==> src/rtl/seq_mul_r32m.sv <==
`default_nettype none
// ---------------------------------------------------------------------------
// seq_mul_r32m : iterative RISC-V M-extension multiplier (MUL/MULH/MULHSU/MULHU)
// Revision     : 1.0
// ---------------------------------------------------------------------------
module seq_mul_r32m #(
  parameter int dataW = 32,
  parameter int STEP  = 1
) (
  input  logic             clk,
  input  logic             nReset,
  input  logic             in_valid,
  output logic             in_ready,
  input  logic [dataW-1:0] M,
  input  logic [dataW-1:0] Q,
  input  logic [1:0]       mulCode,
  input  logic             kill,
  output logic             out_valid,
  input  logic             out_ready,
  output logic [dataW-1:0] out,
  output logic             busy
);

  localparam int ITER = dataW / STEP;
  localparam int CW   = $clog2(ITER + 1);

  // Encoding chosen so the handshake outputs are direct state-flop bits.
  typedef enum logic [1:0] {
    S_IDLE = 2'b00,
    S_BUSY = 2'b01,
    S_DONE = 2'b11
  } state_t;

  state_t               state;
  logic [1:0]           mode;
  logic                 neg;
  logic [dataW:0]       mcand;
  logic [dataW:0]       mplier;
  logic [2*dataW-1:0]   acc;
  logic [CW-1:0]        cnt;

  logic                 sign_m, sign_q;
  logic [dataW:0]       ext_m, ext_q, mag_m, mag_q;
  logic [dataW+STEP:0]  pp, sum;
  logic [2*dataW+STEP:0] wide;
  logic [2*dataW-1:0]   acc_next, prod;
  logic                 unused_bits;

  always_comb begin
    sign_m = (mulCode != 2'b11) && M[dataW-1];
    sign_q = !mulCode[1] && Q[dataW-1];
    ext_m  = {sign_m, M};
    ext_q  = {sign_q, Q};
    mag_m  = sign_m ? -ext_m : ext_m;
    mag_q  = sign_q ? -ext_q : ext_q;
  end

  // Add the partial product into the upper half, then shift the whole
  // accumulator right by STEP so the next digit lands at the same weight.
  always_comb begin
    pp       = {{STEP{1'b0}}, mcand} * {{(dataW+1){1'b0}}, mplier[STEP-1:0]};
    sum      = {{(STEP+1){1'b0}}, acc[2*dataW-1:dataW]} + pp;
    wide     = {sum, acc[dataW-1:0]};
    acc_next = wide[2*dataW+STEP-1:STEP];
    prod     = neg ? -acc : acc;
  end

  assign unused_bits = ^{wide[2*dataW+STEP], wide[STEP-1:0]};

  always_ff @(posedge clk or negedge nReset) begin
    if (!nReset) begin
      state  <= S_IDLE;
      mode   <= '0;
      neg    <= 1'b0;
      mcand  <= '0;
      mplier <= '0;
      acc    <= '0;
      cnt    <= '0;
      out    <= '0;
    end else if (kill) begin
      state <= S_IDLE;
    end else begin
      case (state)
        S_IDLE: begin
          if (in_valid) begin
            mode   <= mulCode;
            neg    <= sign_m ^ sign_q;
            mcand  <= mag_m;
            mplier <= mag_q;
            acc    <= '0;
            cnt    <= CW'(ITER);
            state  <= S_BUSY;
          end
        end
        S_BUSY: begin
          if (cnt != '0) begin
            acc    <= acc_next;
            mplier <= mplier >> STEP;
            cnt    <= cnt - CW'(1);
          end else begin
            state <= S_DONE;
            out   <= (mode == 2'b00) ? prod[dataW-1:0] : prod[2*dataW-1:dataW];
          end
        end
        S_DONE: begin
          if (out_ready) state <= S_IDLE;
        end
        default: state <= S_IDLE;
      endcase
    end
  end

  assign busy      = state[0];
  assign out_valid = state[1];
  assign in_ready  = !state[0];

endmodule
`default_nettype wire

==> config.mk <==
export PLATFORM = ihp-sg13g2
export DESIGN_NAME = seq_mul_r32m
export DESIGN_NICKNAME = d
export VERILOG_FILES = /design/src/rtl/seq_mul_r32m.sv
export SDC_FILE = /design/constraint.sdc
export NUM_CORES = 1
export LEC_CHECK = 0
export ABC_AREA = 1
export BUFFER_PORTS_ARGS = -buffer_cell sg13g2_buf_2
export CAP_MARGIN = 20
export CORE_ASPECT_RATIO = 0.9
export CORE_MARGIN = 20
export CORE_UTILIZATION = 60
export DETAILED_ROUTE_END_ITERATION = 8
export HOLD_SLACK_MARGIN = 0.1
export PLACE_DENSITY = 0.79
export SLEW_MARGIN = 25
export SYNTH_ARGS = -nofsm -noshare
export SYNTH_HDL_FRONTEND = slang
export SYNTH_SLANG_ARGS = --single-unit
==> constraint.sdc <==
create_clock -name clk -period 3.1 [get_ports clk]
set_input_delay 0.465 -clock clk [delete_from_list [all_inputs] [get_ports clk]]
set_output_delay 0.465 -clock clk [all_outputs]
set_load 0.05 [all_outputs]
== After elaboration in Yosys (flattened, before gate mapping) ==
Index checks and enable logic that the tools add are counted.
Widths: inputs -> output; s select.

* Output and inout bits: 35
* Input bits: 71
* Register bits after elaboration: 173

* Reductions and logical operators: 12
* Add/sub/neg operators: 5
* Muxes and demuxes: 18
* $mul: 1
* Bitwise gates (word level): 3
* Equal/unequal tests: 8

{| class="wikitable"
|+ Operators by type and width
! kind !! count
|-
| $mux 64 || 3
|-
| $mux 33 || 4
|-
| $pmux 64 s2 || 1
|-
| $neg 33->33 || 2
|-
| $pmux 33 s2 || 1
|-
| $neg 64->64 || 1
|-
| $add 32x33->33 || 1
|-
| $mul 33x1->33 || 1
|-
| $mux 32 || 1
|-
| $mux 6 || 2
|-
| $pmux 6 s2 || 1
|-
| $ne 3x3->1 const B || 3
|-
| $reduce_and 3->1 || 3
|-
| $mux 2 || 4
|-
| $ne 2x2->1 const B || 3
|-
| $pmux 2 s3 || 1
|-
| $reduce_bool 6->1 || 1
|-
| $sub 6x1->6 const B || 1
|-
| $logic_not 2->1 || 2
|-
| $reduce_and 4->1 || 1
|-
| $eq 2x1->1 const B || 1
|-
| $eq 2x2->1 const B || 1
|-
| $logic_and 1x1->1 || 2
|-
| $logic_not 1->1 || 2
|-
| other kinds (3) || 4
|}

== Longest topological paths before layout ==
Gate-level depths: netlist of run 1.

* Depth in word-level cells: 6
* Depth in mapped cells: 33
* Gate-level depth less buffers: 32

== Worst setup path after synthesis of run 1 ==
No wires, ideal clock.

* Path kind: input to register
* Start: input Q[2]
* End: register mplier[31]
* Buffers on the path: 0
* Slack: 0.186 ns
* Stages on the path: 30
* Data arrival time: 2.787 ns
* Cell sequence: inv_1 > nand4_1 > nor2_1 > nand2b_1 > nor2_2 > nand3_1 > nor2_1 > nand2_1 > nor2_1 > nand2_2 > nor3_2 > nand2_2 > nor2_2 > nand2b_1 > nor3_2 > nand2_2 > nor2_1 > nand2b_2 > nor2_1 > nand2b_1 > nor2_1 > inv_1 > nor2_1 > inv_2 > nor2_2 > nand2_1 > or2_1 > o21ai_1 > nand2_1 > o21ai_1

* Cells in the longest elaborated chain, start to end: 4

{| class="wikitable"
|+ Ends and longest elaborated chain
! element !! line !! text
|-
| start, declared || 15 || <nowiki>input logic [dataW-1:0] Q,</nowiki>
|-
| $neg 33->33 || 55 || <nowiki>mag_q = sign_q ? -ext_q : ext_q;</nowiki>
|-
| $mux 33 || 55 ||
|-
| $mux 33 || 85 || <nowiki>if (in_valid) begin</nowiki>
|-
| $pmux 33 s2 || 83 || <nowiki>case (state)</nowiki>
|-
| end signal, assigned || 89 || <nowiki>mplier <= mag_q;</nowiki>
|-
| end signal, assigned || 98 || <nowiki>mplier <= mplier >> STEP;</nowiki>
|-
| end, declared || 38 || <nowiki>logic [dataW:0] mplier;</nowiki>
|}

No other way between the ends. The select of a mux whose other input is x is not followed.
A chain may end at the register's enable or synchronous reset.

== Final worst setup path of run 1 ==
* Start: register acc[1]
* End: register out[20]

* Cells in the longest elaborated chain, start to end: 3

{| class="wikitable"
|+ Ends and longest elaborated chain
! element !! line !! text
|-
| start, declared || 39 || <nowiki>logic [2*dataW-1:0] acc;</nowiki>
|-
| start signal, assigned || 97 || <nowiki>acc <= acc_next;</nowiki>
|-
| $neg 64->64 || 65 || <nowiki>prod = neg ? -acc : acc;</nowiki>
|-
| $mux 64 || 65 ||
|-
| $mux 32 || 102 || <nowiki>out <= (mode == 2'b00) ? prod[dataW-1:0] : prod[2*dataW-1:dataW];</nowiki>
|-
| end signal, assigned || 102 ||
|-
| end, declared || 20 || <nowiki>output logic [dataW-1:0] out,</nowiki>
|}

No other way between the ends.

==> summary.md, run 1 <==
| Metric | Value |
|---|---|
| Status | finished with violations |
| Failing checks | max-fanout violations |
| Power Dens Cells | 446 nW/um^2 |
| Total core area | 32,700 sq um |
| Crit-path slowest cell | dfrbpq_2 |
| Setup violators final | 0 |
| Power Internal | 6.82 mW |
| RSZ-0062 raised after global routing | yes |
| WS Path Type | register to register |
| Sequential share of power | 42.2% |
| Place WS | -0.209 ns |
| Filler Cell Count | 1,639 |
| Die area | 49,800 sq um |
| Final WL | 42,700 microns |
| Slew headroom | 84.3% |
| Pwr Total | 10.4 mW |
| Peak supply drop | 10.9 mV |
| Post-Syn Area | 20,100 sq um |
| R2R depth | 27 |
| First-pass GRT wire length | 67,000 microns |
| Antenna Nets Post-Route | 0 |
| Max-fanout violation count | 1 |
| Tapcell Cnt | 0 |
| Setup ws final | 0.0393 ns |
| IO Port Bufs | 105 |
| Initial DRC Count | 529 |
| Synth unique cells | 34 |
| Clk slew on worst S/H paths | 0.03 ns |
| GP Congestion | 0.528 |
| R2r startpoint | acc[1] |
| Post-DP HPWL | 33,300 microns |
| Via count | 11,100 |
| Pre-Repair DR Iteration Count | 4 |
| Area of the multi-input gates | 10,000 sq um |
| Storage cell area | 8380 sq um |
| Util after Layout | 71.3% |
| Antenna fix cells | 0 |
| Clock Path Buffers | 3 |
| DRC | 0 |
| Largest net degree at the start of global routing | 17 |
| Slew Limit Fails | 0 |
| Synth top cells by count | nand2_1, inv_1, o21ai_1 |
| Vias per cell | 6.15 |
| Synth top area cells | dfrbpq_1, o21ai_1, nand2_1 |
| Max Fanout on Critical Path | 4 |
| Share of cells above drive strength 1 | 12.7% |
| Synthesized flop and latch total | 171 |
| Post-synthesis net count | 1,608 |
| Post-route cell area | 23,300 sq um |
| Max_cap viols | 0 |
| Later-pin clock latency in the skew report | 0.38 ns |
| Final Net Count | 1,860 |
| Synthesized area per cell | 13.1 sq um |
| Setup TNS | 0 ns |
| Count leader, synth | nand2_1 |
| Dpl cell area | 21,500 sq um |
| Seq/Total Area, Yosys | 41.6% |
| Total GRT Usage | 11.2% |
| # IOs | 106 |
| Peak Freq | 327 MHz |
| CP peak stage delay | 0.19 ns |
| Cell accounting for the most synthesized area | dfrbpq_1 |
| Clock Skews | 0.0160 ns |
| Switching Fraction | 34.5% |
| Drt wl/cell | 23.8 microns |
| Die Span Y | 214 microns |
| Clock Root Buffer | buf_8 |
| Antenna violations before repair | 0 |
| R2R Path End | out[20] |
| CP Capture Type | register |
| Logic pwr share | 36.0% |
| Die Width | 233 microns |
| Worst setup path endpoint | out[20] |
| Vias in the first global route | 10,800 |
| Slew at the pin with the worst max-slew slack | 0.394 ns |
| YS warnings | 1 |
| Crit path required time | 3.35 ns |
| CTS tree | built |
| Clock power share | 21.8% |
| Crit. Startpoint | acc[1] |
| CTS hold repair buffers | 0 |
| Row count | 45 |
| Leak | 714 nW |
| Hold Crit Class | register to register |
| Clock H-tree levels | 5 |
| Worst path most repeated cell | nor2_2 |
| Flop-to-flop setup slack | 0.04 ns |
| Initial core utilization | 61.5% |
| Switch Pwr | 3.58 mW |
| Final Critical Period | 3.06 ns |
| Mapped Cells | 1,537 |
| Number of buffers created by CTS | 49 |
| Top FF cell, synth | dfrbpq_1 |
| Final Hold Viols | 0 |
| Yosys top cell area share | 41.6% |
| Startpoint types | register |
| Tcrit/Tclk final | 98.7% |
| Gr ovfl total | 0 |
| Area Overhead vs Synth | 15.9% |
| Critical Path AT | 3.31 ns |
| Clk sinks | 171 |
flip-flops by register name, indices dropped and copies added, names as in the netlist:
| signal | cells |
|---|---|
| neg | 1 |
| out | 32 |
| mode | 2 |
| cnt | 6 |
| acc | 64 |
| mplier | 32 |
| state | 2 |
| mcand | 32 |
critical path: cells and delay by family (launching register included):
kind | cells | cell delay (ns)
compound gates | 3 | 0.25
buf+inv | 5 | 0.40
flops | 1 | 0.19
simple gates | 19 | 2.09
per-stage QoR:
| stage | cells | hold slack [ns] |
|---|---|---|
| 6_report | 1798 | 0.290 |
| 3_3_place_gp | 1712 | 0.274 |
| 3_5_place_dp | 1712 | 0.280 |
| 2_1_floorplan | 1537 | 0.268 |
| 5_1_grt | 1798 | 0.264 |
| 4_1_cts | 1772 | 0.274 |
worst min path at each step:
stage                  from    endpoint  slack (ns)  cells past startpoint
global route          Q[23]  mplier[23]        0.26                      3
floorplan           acc[16]     acc[15]        0.27                      2
global placement    acc[16]     acc[15]        0.27                      2
finish              acc[16]     acc[15]        0.29                      2
detailed placement  acc[31]     acc[30]        0.28                      2
CTS                   Q[16]  mplier[16]        0.27                      3
cell usage in the layout, fill, tap and decap left out, types with 13 or more instances in the layout:
master / count
nand2b_1: 26
buf_16: 16
a22oi_1: 52
nand2_1: 199
buf_8: 33
xor2_1: 22
nand3b_1: 16
nand2_2: 18
nor2_1: 156
xnor2_1: 51
inv_1: 207
buf_2: 108
nor3_1: 45
nand3_1: 74
buf_1: 167
o21ai_1: 188
dfrbpq_1: 167
nor2_2: 19
a21oi_1: 150
nor2b_1: 13
kinds of logic after synthesis:
| kind of cell | after synthesis | share of synthesized area (%) |
|---|---|---|
| muxes | 1 | 0.0902 |
| AOI/OAI and AO/OA | 405 | 19.0 |
| and+or+nand+nor | 605 | 24.9 |
| buffers and inverters | 282 | 9.14 |
| xor gates and xnor gates | 73 | 5.27 |
| DFF | 171 | 41.6 |
metal layers:
layer | vias to the layer above | routed length [microns] | GRT usage [%]
Metal5 | - | 0 | 0
Metal2 | 5003 | 21200 | 26.9
Metal4 | 0 | 1960 | 0.116
Metal3 | 345 | 19600 | 18.6
Metal1 | 5706 | - | -
timing repair:
action                                  in CTS  in global routing
endpoints found under the setup margin       0                 34
setup buffers                                0                 26
resized for setup                            0                 32
area by class of cell:
class,instances,area share [%]
multi-input cells,1084,42.9
flip-flops and latches,171,35.9
repair buffers,276,9.46
clock buffers,49,6.45
inverters,207,4.99
clock inverters,11,0.257
power groups by stage:
stage | registers, mW | logic, mW | clock network (mW)
2_1_floorplan | 4.55 | 2.38 | 0
3_3_place_gp | 4.38 | 3.50 | 0
3_5_place_dp | 4.40 | 3.58 | 0
4_1_cts | 4.38 | 3.61 | 2.28
5_1_grt | 4.45 | 4.15 | 2.38
6_report | 4.39 | 3.75 | 2.27
No activity file was read; power rests on OpenSTA's default activity.
==> run 2, diff against run 1 <==
--- a/config.mk
+++ b/config.mk
@@ -14,6 +14,7 @@
 export DETAILED_ROUTE_END_ITERATION = 8
 export HOLD_SLACK_MARGIN = 0.1
 export PLACE_DENSITY = 0.79
+export REMOVE_ABC_BUFFERS = 1
 export SLEW_MARGIN = 25
 export SYNTH_ARGS = -nofsm -noshare
 export SYNTH_HDL_FRONTEND = slang
==> constraint.sdc (replaced) <==
create_clock -name clk -period 3.19 [get_ports clk]
set_input_delay 0.4785 -clock clk [delete_from_list [all_inputs] [get_ports clk]]
set_output_delay 0.4785 -clock clk [all_outputs]
set_load 0.05 [all_outputs]
==> run 2 against run 1 <==
Compared with the run above: setup slack improved by 0.13 ns; highest routed layer is now Metal5; routed wire length fell by 3.7%; worst hold slack got worse by 0.0026 ns; the run still ends with max-fanout violations unresolved; first-iteration DRC count rose by 13%; clock-buffer cell count did not move; sequential power fell by 3%; core utilization fell by 0.67 points; cell count fell by 1.1%; global-route usage fell by 0.41 points; combinational power fell by 5%; clock skew fell by 0.0094 ns; clock power fell by 3%.
==> summary.md, run 2 (synthesis gave the netlist of run 1 again) <==
| Metric | Value |
|---|---|
| Slew at the pin with the worst max-slew slack | 0.502 ns (+0.107 ns) |
| Worst setup path endpoint | mcand[29] |
| Leak | 739 nW (+3.6%) |
| Drt wl/cell | 23.2 microns (-2.6%) |
| Largest net degree at the start of global routing | 17 (unchanged) |
| Switch Pwr | 3.41 mW (-4.8%) |
| Logic pwr share | 35.6% (-0.4 points) |
| Hold Crit Class | register to register |
| Pre-Repair DR Iteration Count | 5 (+1) |
| Peak supply drop | 14.7 mV (+35%) |
| Vias per cell | 6.13 (-0.32%) |
| Later-pin clock latency in the skew report | 0.37 ns (about the same) |
| Pwr Total | 10.0 mW (-3.9%) |
| Die Width | 233 microns (unchanged) |
| Final Critical Period | 3.02 ns |
| Vias in the first global route | 10,300 (-4.1%) |
| Clock H-tree levels | 5 (unchanged) |
| Total core area | 32,700 sq um (unchanged) |
| Antenna violations before repair | 0 (unchanged) |
| Initial core utilization | 61.5% (unchanged) |
| Sequential share of power | 42.4% (+0.2 points) |
| Clock Root Buffer | buf_8 |
| Die Span Y | 214 microns (unchanged) |
| Area Overhead vs Synth | 14.8% |
| Initial DRC Count | 598 (+13%) |
| Clk slew on worst S/H paths | 0.03 ns (about the same) |
| Flop-to-flop setup slack | 0.20 ns (+0.16 ns) |
| Startpoint types | input pin |
| Clock Path Buffers | 3 (unchanged) |
| Clk sinks | 171 (unchanged) |
| WS Path Type | input pin to register |
| Crit. Startpoint | M[2] |
| Final Net Count | 1,840 (-1.1%) |
| Status | finished with violations |
| Antenna Nets Post-Route | 0 (unchanged) |
| Post-route cell area | 23,100 sq um (-0.94%) |
| First-pass GRT wire length | 64,400 microns (-3.8%) |
| Peak Freq | 331 MHz |
| Via count | 10,900 (-1.4%) |
| Worst path most repeated cell | nand2b_1 |
| Power Internal | 6.59 mW (-3.4%) |
| # IOs | 106 (unchanged) |
| Critical Path AT | 3.26 ns (-0.05 ns) |
| Most common cell after layout, fill and taps aside | inv_1 |
| CP peak stage delay | 0.19 ns (about the same) |
| CP Capture Type | register |
| Failing checks | max-fanout violations |
| R2R depth | 25 (-7.4%) |
| Gr ovfl total | 0 (unchanged) |
| Tapcell Cnt | 0 (unchanged) |
| Tcrit/Tclk final | 94.6% |
| Crit-path slowest cell | nand4_1 |
| Setup violators final | 0 (unchanged) |
| Max-fanout violation count | 1 (unchanged) |
| Antenna fix cells | 0 (unchanged) |
| Hold path start | out[20] |
| Slew headroom | 80.0% (-4.3 points) |
| Commonest non-fill, non-tap cells in the layout | inv_1, nand2_1, o21ai_1, dfrbpq_1, nor2_1 |
| Filler Cell Count | 1,606 (-2.0%) |
| DRC | 0 (unchanged) |
| IO Port Bufs | 105 (unchanged) |
| Max FFs per register | 64 (unchanged) |
| GP Congestion | 0.535 (+1.3%) |
| Row count | 45 (unchanged) |
| Total GRT Usage | 10.8% (-0.41 points) |
| Final Hold Viols | 0 (unchanged) |
| Slew Limit Fails | 0 (unchanged) |
| CTS tree | built |
| Max Fanout on Critical Path | 3 (-1) |
| Dpl cell area | 21,400 sq um (about the same) |
| Post-DP HPWL | 32,400 microns (-2.7%) |
| Setup TNS | 0 ns (unchanged) |
| R2R Path End | out[30] |
| Largest Register | acc |
| CTS hold repair buffers | 0 (unchanged) |
| Max_cap viols | 0 (unchanged) |
| Die area | 49,800 sq um (unchanged) |
| Clock Skews | 0.00659 ns (-0.00942 ns) |
| Switching Fraction | 34.1% (-0.34 points) |
| Crit path required time | 3.44 ns (+0.09 ns) |
| Clock power share | 22.1% (+0.3 points) |
| Share of cells above drive strength 1 | 11.9% (-0.87 points) |
| Final WL | 41,200 microns (-3.7%) |
| Power Dens Cells | 433 nW/um^2 (-3.0%) |
| Number of buffers created by CTS | 49 (unchanged) |
| R2r startpoint | acc[0] |
[run 2: cell types whose count changed in the layout (fill, tap and decap cells not counted), moves of 3 or more]
cell,delta
nand2_2,-5
dfrbpq_1,+4
buf_1,-20
nor2_1,+3
dfrbpq_2,-4
nor2_2,-3
nand2_1,+5
[run 2: worst max-delay path: cells and delay by family]
| family | cells | cell delay (ns) |
|---|---|---|
| buf+inv | 2 | 0.12 |
| xor+xnor | 1 | 0.12 |
| compound gates | 2 | 0.20 |
| simple gates | 23 | 2.35 |
[run 2: repair_timing]
item | 4_1_cts | 5_1_grt
setup buffers | 0 | 8
gates resized for setup | 0 | 11
setup endpoints to repair | 0 | 10
[run 2: layout make-up]
cell class | count | area [sq um] | share of cell area (%)
clock buffers | 49 | 1500 | 6.51
inverters | 207 | 1160 | 5.03
clock inverters | 11 | 59.9 | 0.259
repair buffers | 256 | 2060 | 8.89
multi-input cells | 1084 | 9950 | 43.1
flip-flops and latches | 171 | 8380 | 36.2
[run 2: worst min-delay path by stage]
stage | endpoint | cells after the start
2_1_floorplan | acc[15] | 2
3_3_place_gp | acc[24] | 2
3_5_place_dp | acc[22] | 2
4_1_cts | acc[22] | 2
5_1_grt | mode[0] | 2
6_report | out[20] | 2
[run 2: per-layer routing]
| metal | part of all wire [%] | GRT usage [%] | vias up | wire [microns] |
|---|---|---|---|---|
| Metal5 | 0.024 | 0 | - | 10 |
| Metal4 | 4.6 | 0.187 | 4 | 1890 |
| Metal3 | 45 | 17.8 | 361 | 18700 |
| Metal2 | 50 | 26.1 | 4854 | 20600 |
| Metal1 | - | - | 5677 | - |
[run 2: stage by stage]
stage | std cells | utilization (%) | hold slack, ns | setup slack [ns]
4_1_cts | 1770 | 70.3 | 0.292 | 0.163
6_report | 1778 | 70.6 | 0.288 | 0.173
3_3_place_gp | 1710 | 65.5 | 0.275 | -0.0147
3_5_place_dp | 1710 | 65.5 | 0.281 | -0.221
2_1_floorplan | 1462 | - | 0.268 | -2.57
5_1_grt | 1778 | 70.6 | 0.289 | -0.0929
[run 2: power groups by stage]
| stage | clock (mW) | combinational, mW | sequential, mW |
|---|---|---|---|
| floorplan | 0 | 2.15 | 4.48 |
| global placement | 0 | 3.41 | 4.24 |
| detailed placement | 0 | 3.48 | 4.26 |
| CTS | 2.21 | 3.52 | 4.24 |
| global route | 2.31 | 3.93 | 4.29 |
| finish | 2.21 | 3.56 | 4.24 |
==> run 3, diff against run 2 <==
--- a/config.mk
+++ b/config.mk
@@ -10,10 +10,11 @@
 export CAP_MARGIN = 20
 export CORE_ASPECT_RATIO = 0.9
 export CORE_MARGIN = 20
-export CORE_UTILIZATION = 60
+export CORE_UTILIZATION = 30
 export DETAILED_ROUTE_END_ITERATION = 8
 export HOLD_SLACK_MARGIN = 0.1
-export PLACE_DENSITY = 0.79
+export PLACE_DENSITY = 0.43
+export RECOVER_POWER = 50
 export REMOVE_ABC_BUFFERS = 1
 export SLEW_MARGIN = 25
 export SYNTH_ARGS = -nofsm -noshare
==> constraint.sdc (replaced) <==
create_clock -name clk -period 3.6 [get_ports clk]
set_input_delay 0.54 -clock clk [delete_from_list [all_inputs] [get_ports clk]]
set_output_delay 0.54 -clock clk [all_outputs]
set_load 0.05 [all_outputs]
==> run 3 against run 2 <==
Compared with the run above: the run still ends with max-fanout violations unresolved; via count shrank 4.0%; total power down 12%; worst hold slack lost 0.0025 ns; global-route usage shrank 3.9 points; clock-buffer cell count did not move; clock power shrank 9.5%; setup slack improved by 0.17 ns; largest cell class unchanged.
==> summary.md, run 3 (synthesis gave the netlist of run 1 again) <==
| Metric | Value |
|---|---|
| Status | finished with violations |
| Failing checks | max-fanout violations |
| Crit path required time | 3.86 ns (+0.42 ns) |
| Gr ovfl total | 0 (unchanged) |
| Filler Cell Count | 4,444 (+180%) |
| WL Metal2 | 23,800 microns (+15%) |
| Area of the multi-input gates | 9910 sq um (-0.44%) |
| Post_cts resized | 0 (unchanged) |
| R2r startpoint | acc[0] |
| IO Port Bufs | 105 (unchanged) |
| Total GRT Usage | 6.88% (-3.9 points) |
| Share of cells above drive strength 1 | 9.13% (-2.7 points) |
| Critical Path AT | 3.51 ns (+0.25 ns) |
| Slew headroom | 82.6% (+2.6 points) |
| Max_cap viols | 0 (unchanged) |
| Antenna violations before repair | 0 (unchanged) |
| CP Capture Type | register |
| Slew at the pin with the worst max-slew slack | 0.436 ns (-0.0658 ns) |
| Peak supply drop | 4.87 mV (-67%) |
| Tapcell Cnt | 0 (unchanged) |
| First-pass GRT wire length | 72,100 microns (+12%) |
| Clk sinks | 171 (unchanged) |
| Vias in the first global route | 11,000 (+6.4%) |
| Die area | 89,400 sq um (+80%) |
| Clock Root Buffer | buf_8 |
| Max Fanout on Critical Path | 6 (+3) |
| Largest net degree at the start of global routing | 17 (unchanged) |
| Pwr Total | 8.84 mW (-12%) |
| Worst setup path endpoint | out[28] |
| Setup violators final | 0 (unchanged) |
| Die Width | 313 microns (+34%) |
| Row count | 64 (+42%) |
| Hold path start | out[20] |
| Clock H-tree levels | 5 (unchanged) |
| Crit. Startpoint | acc[0] |
| Startpoint types | register |
| # IOs | 106 (unchanged) |
| Initial core utilization | 30.5% (-31 points) |
| Commonest non-fill, non-tap cells in the layout | inv_1, nand2_1, o21ai_1, buf_1, dfrbpq_1 |
| CTS tree | built |
| Tcrit/Tclk final | 90.4% |
| WS Path Type | register to register |
| Util after Layout | 34.7% (-36 points) |
| Total core area | 66,000 sq um (+100%) |
| Later-pin clock latency in the skew report | 0.39 ns (+0.02 ns) |
| Final Net Count | 1,826 (-0.76%) |
| Clk slew on worst S/H paths | 0.03 ns (about the same) |
| Antenna fix cells | 0 (unchanged) |
| Hold Crit Class | register to register |
| GP Congestion | 0.514 (-4.0%) |
| Initial DRC Count | 407 (-32%) |
| Via count | 10,500 (-4.0%) |
| Final WL | 46,400 microns (+13%) |
| Post-DP HPWL | 37,500 microns (+16%) |
| Power Dens Cells | 386 nW/um^2 (-11%) |
| Metal3 Wirelength | 22,300 microns (+19%) |
| Antenna Nets Post-Route | 0 (unchanged) |
| Pre-Repair DR Iteration Count | 4 (-1) |
| Post-route cell area | 22,900 sq um (-0.93%) |
| Storage cell area | 8380 sq um (unchanged) |
| Peak Freq | 307 MHz |
| Number of buffers created by CTS | 49 (unchanged) |
| Dpl cell area | 21,400 sq um (-0.31%) |
| Min Hold Slack | 0.285 ns (-0.00247 ns) |
| Final Hold Viols | 0 (unchanged) |
| Flop-to-flop setup slack | 0.35 ns (+0.15 ns) |
| DRC | 0 (unchanged) |
| Leak | 2770 nW (+280%) |
| Wire length on Metal4 | 370 microns (-80%) |
| R2R depth | 25 (unchanged) |
| Vias per cell | 5.93 (-3.2%) |
| Clock Skews | 0.0113 ns (+0.00471 ns) |
| Area Overhead vs Synth | 13.8% |
| Max-fanout violation count | 1 (unchanged) |
| Slew Limit Fails | 0 (unchanged) |
| Die Span Y | 286 microns (+34%) |
| Largest Register | acc |
| Max FFs per register | 64 (unchanged) |
| Drt wl/cell | 26.3 microns (+14%) |
| Final Critical Period | 3.25 ns |
| R2R Path End | out[28] |
| Most common cell after layout, fill and taps aside | inv_1 |
| Clock Path Buffers | 3 (unchanged) |
[run 3: worst min path at each step]
stage,end,slack [ns],cells after the start
after global placement,acc[30],0.27,2
final,out[20],0.29,2
after detailed placement,acc[30],0.28,2
after CTS,acc[30],0.29,2
after global routing,acc[22],0.30,2
after floorplan,acc[15],0.27,2
[run 3: through the flow]
step,setup TNS (ns),cells,setup WS [ns]
finish,0,1764,0.346
global route,-0.00934,1764,-0.00934
CTS,0,1761,0.361
detailed placement,0,1701,0.134
global placement,0,1701,0.200
floorplan,-125.83,1462,-2.18
[run 3: critical path: stages (launching register included)]
cell      delay [ns]
dfrbpq_1        0.22
inv_8           0.04
nand4_1         0.17
nand2b_2        0.16
nor2_2          0.08
nand2_2         0.08
nor2_2          0.13
nand3_1         0.14
nor3_2          0.16
nand4_1         0.20
nor2_2          0.13
nand2_2         0.08
nor2_2          0.09
nand3_1         0.12
nor3_2          0.15
nand4_1         0.15
buf_1           0.16
nand2_2         0.07
nand3_1         0.17
inv_2           0.05
nand2_2         0.09
nor3_2          0.15
nand2_2         0.07
xnor2_1         0.13
nand2_2         0.07
a21oi_2         0.06
[run 3: what timing repair did]
action | CTS | global route
setup buffers | 0 | 3
setup endpoints to repair | 0 | 1
hold buffers | 0 | 0
[run 3: power breakdown]
part           internal [mW]  switching, mW
sequential              3.46          0.281
clock                   1.33          0.664
combinational          0.994           2.11
[run 3: layout make-up]
class	instances	area share, %
multi-input cells	1084	43.3
flip-flops and latches	171	36.6
repair buffers	242	8.23
clock buffers	49	6.57
inverters	207	5.08
clock inverters	11	0.262
[run 3: metal layers]
metal	track usage [%]	part of all wire [%]
Metal2	15.8	51
Metal4	0	0.80
Metal5	0	0.0086
Metal3	12.1	48
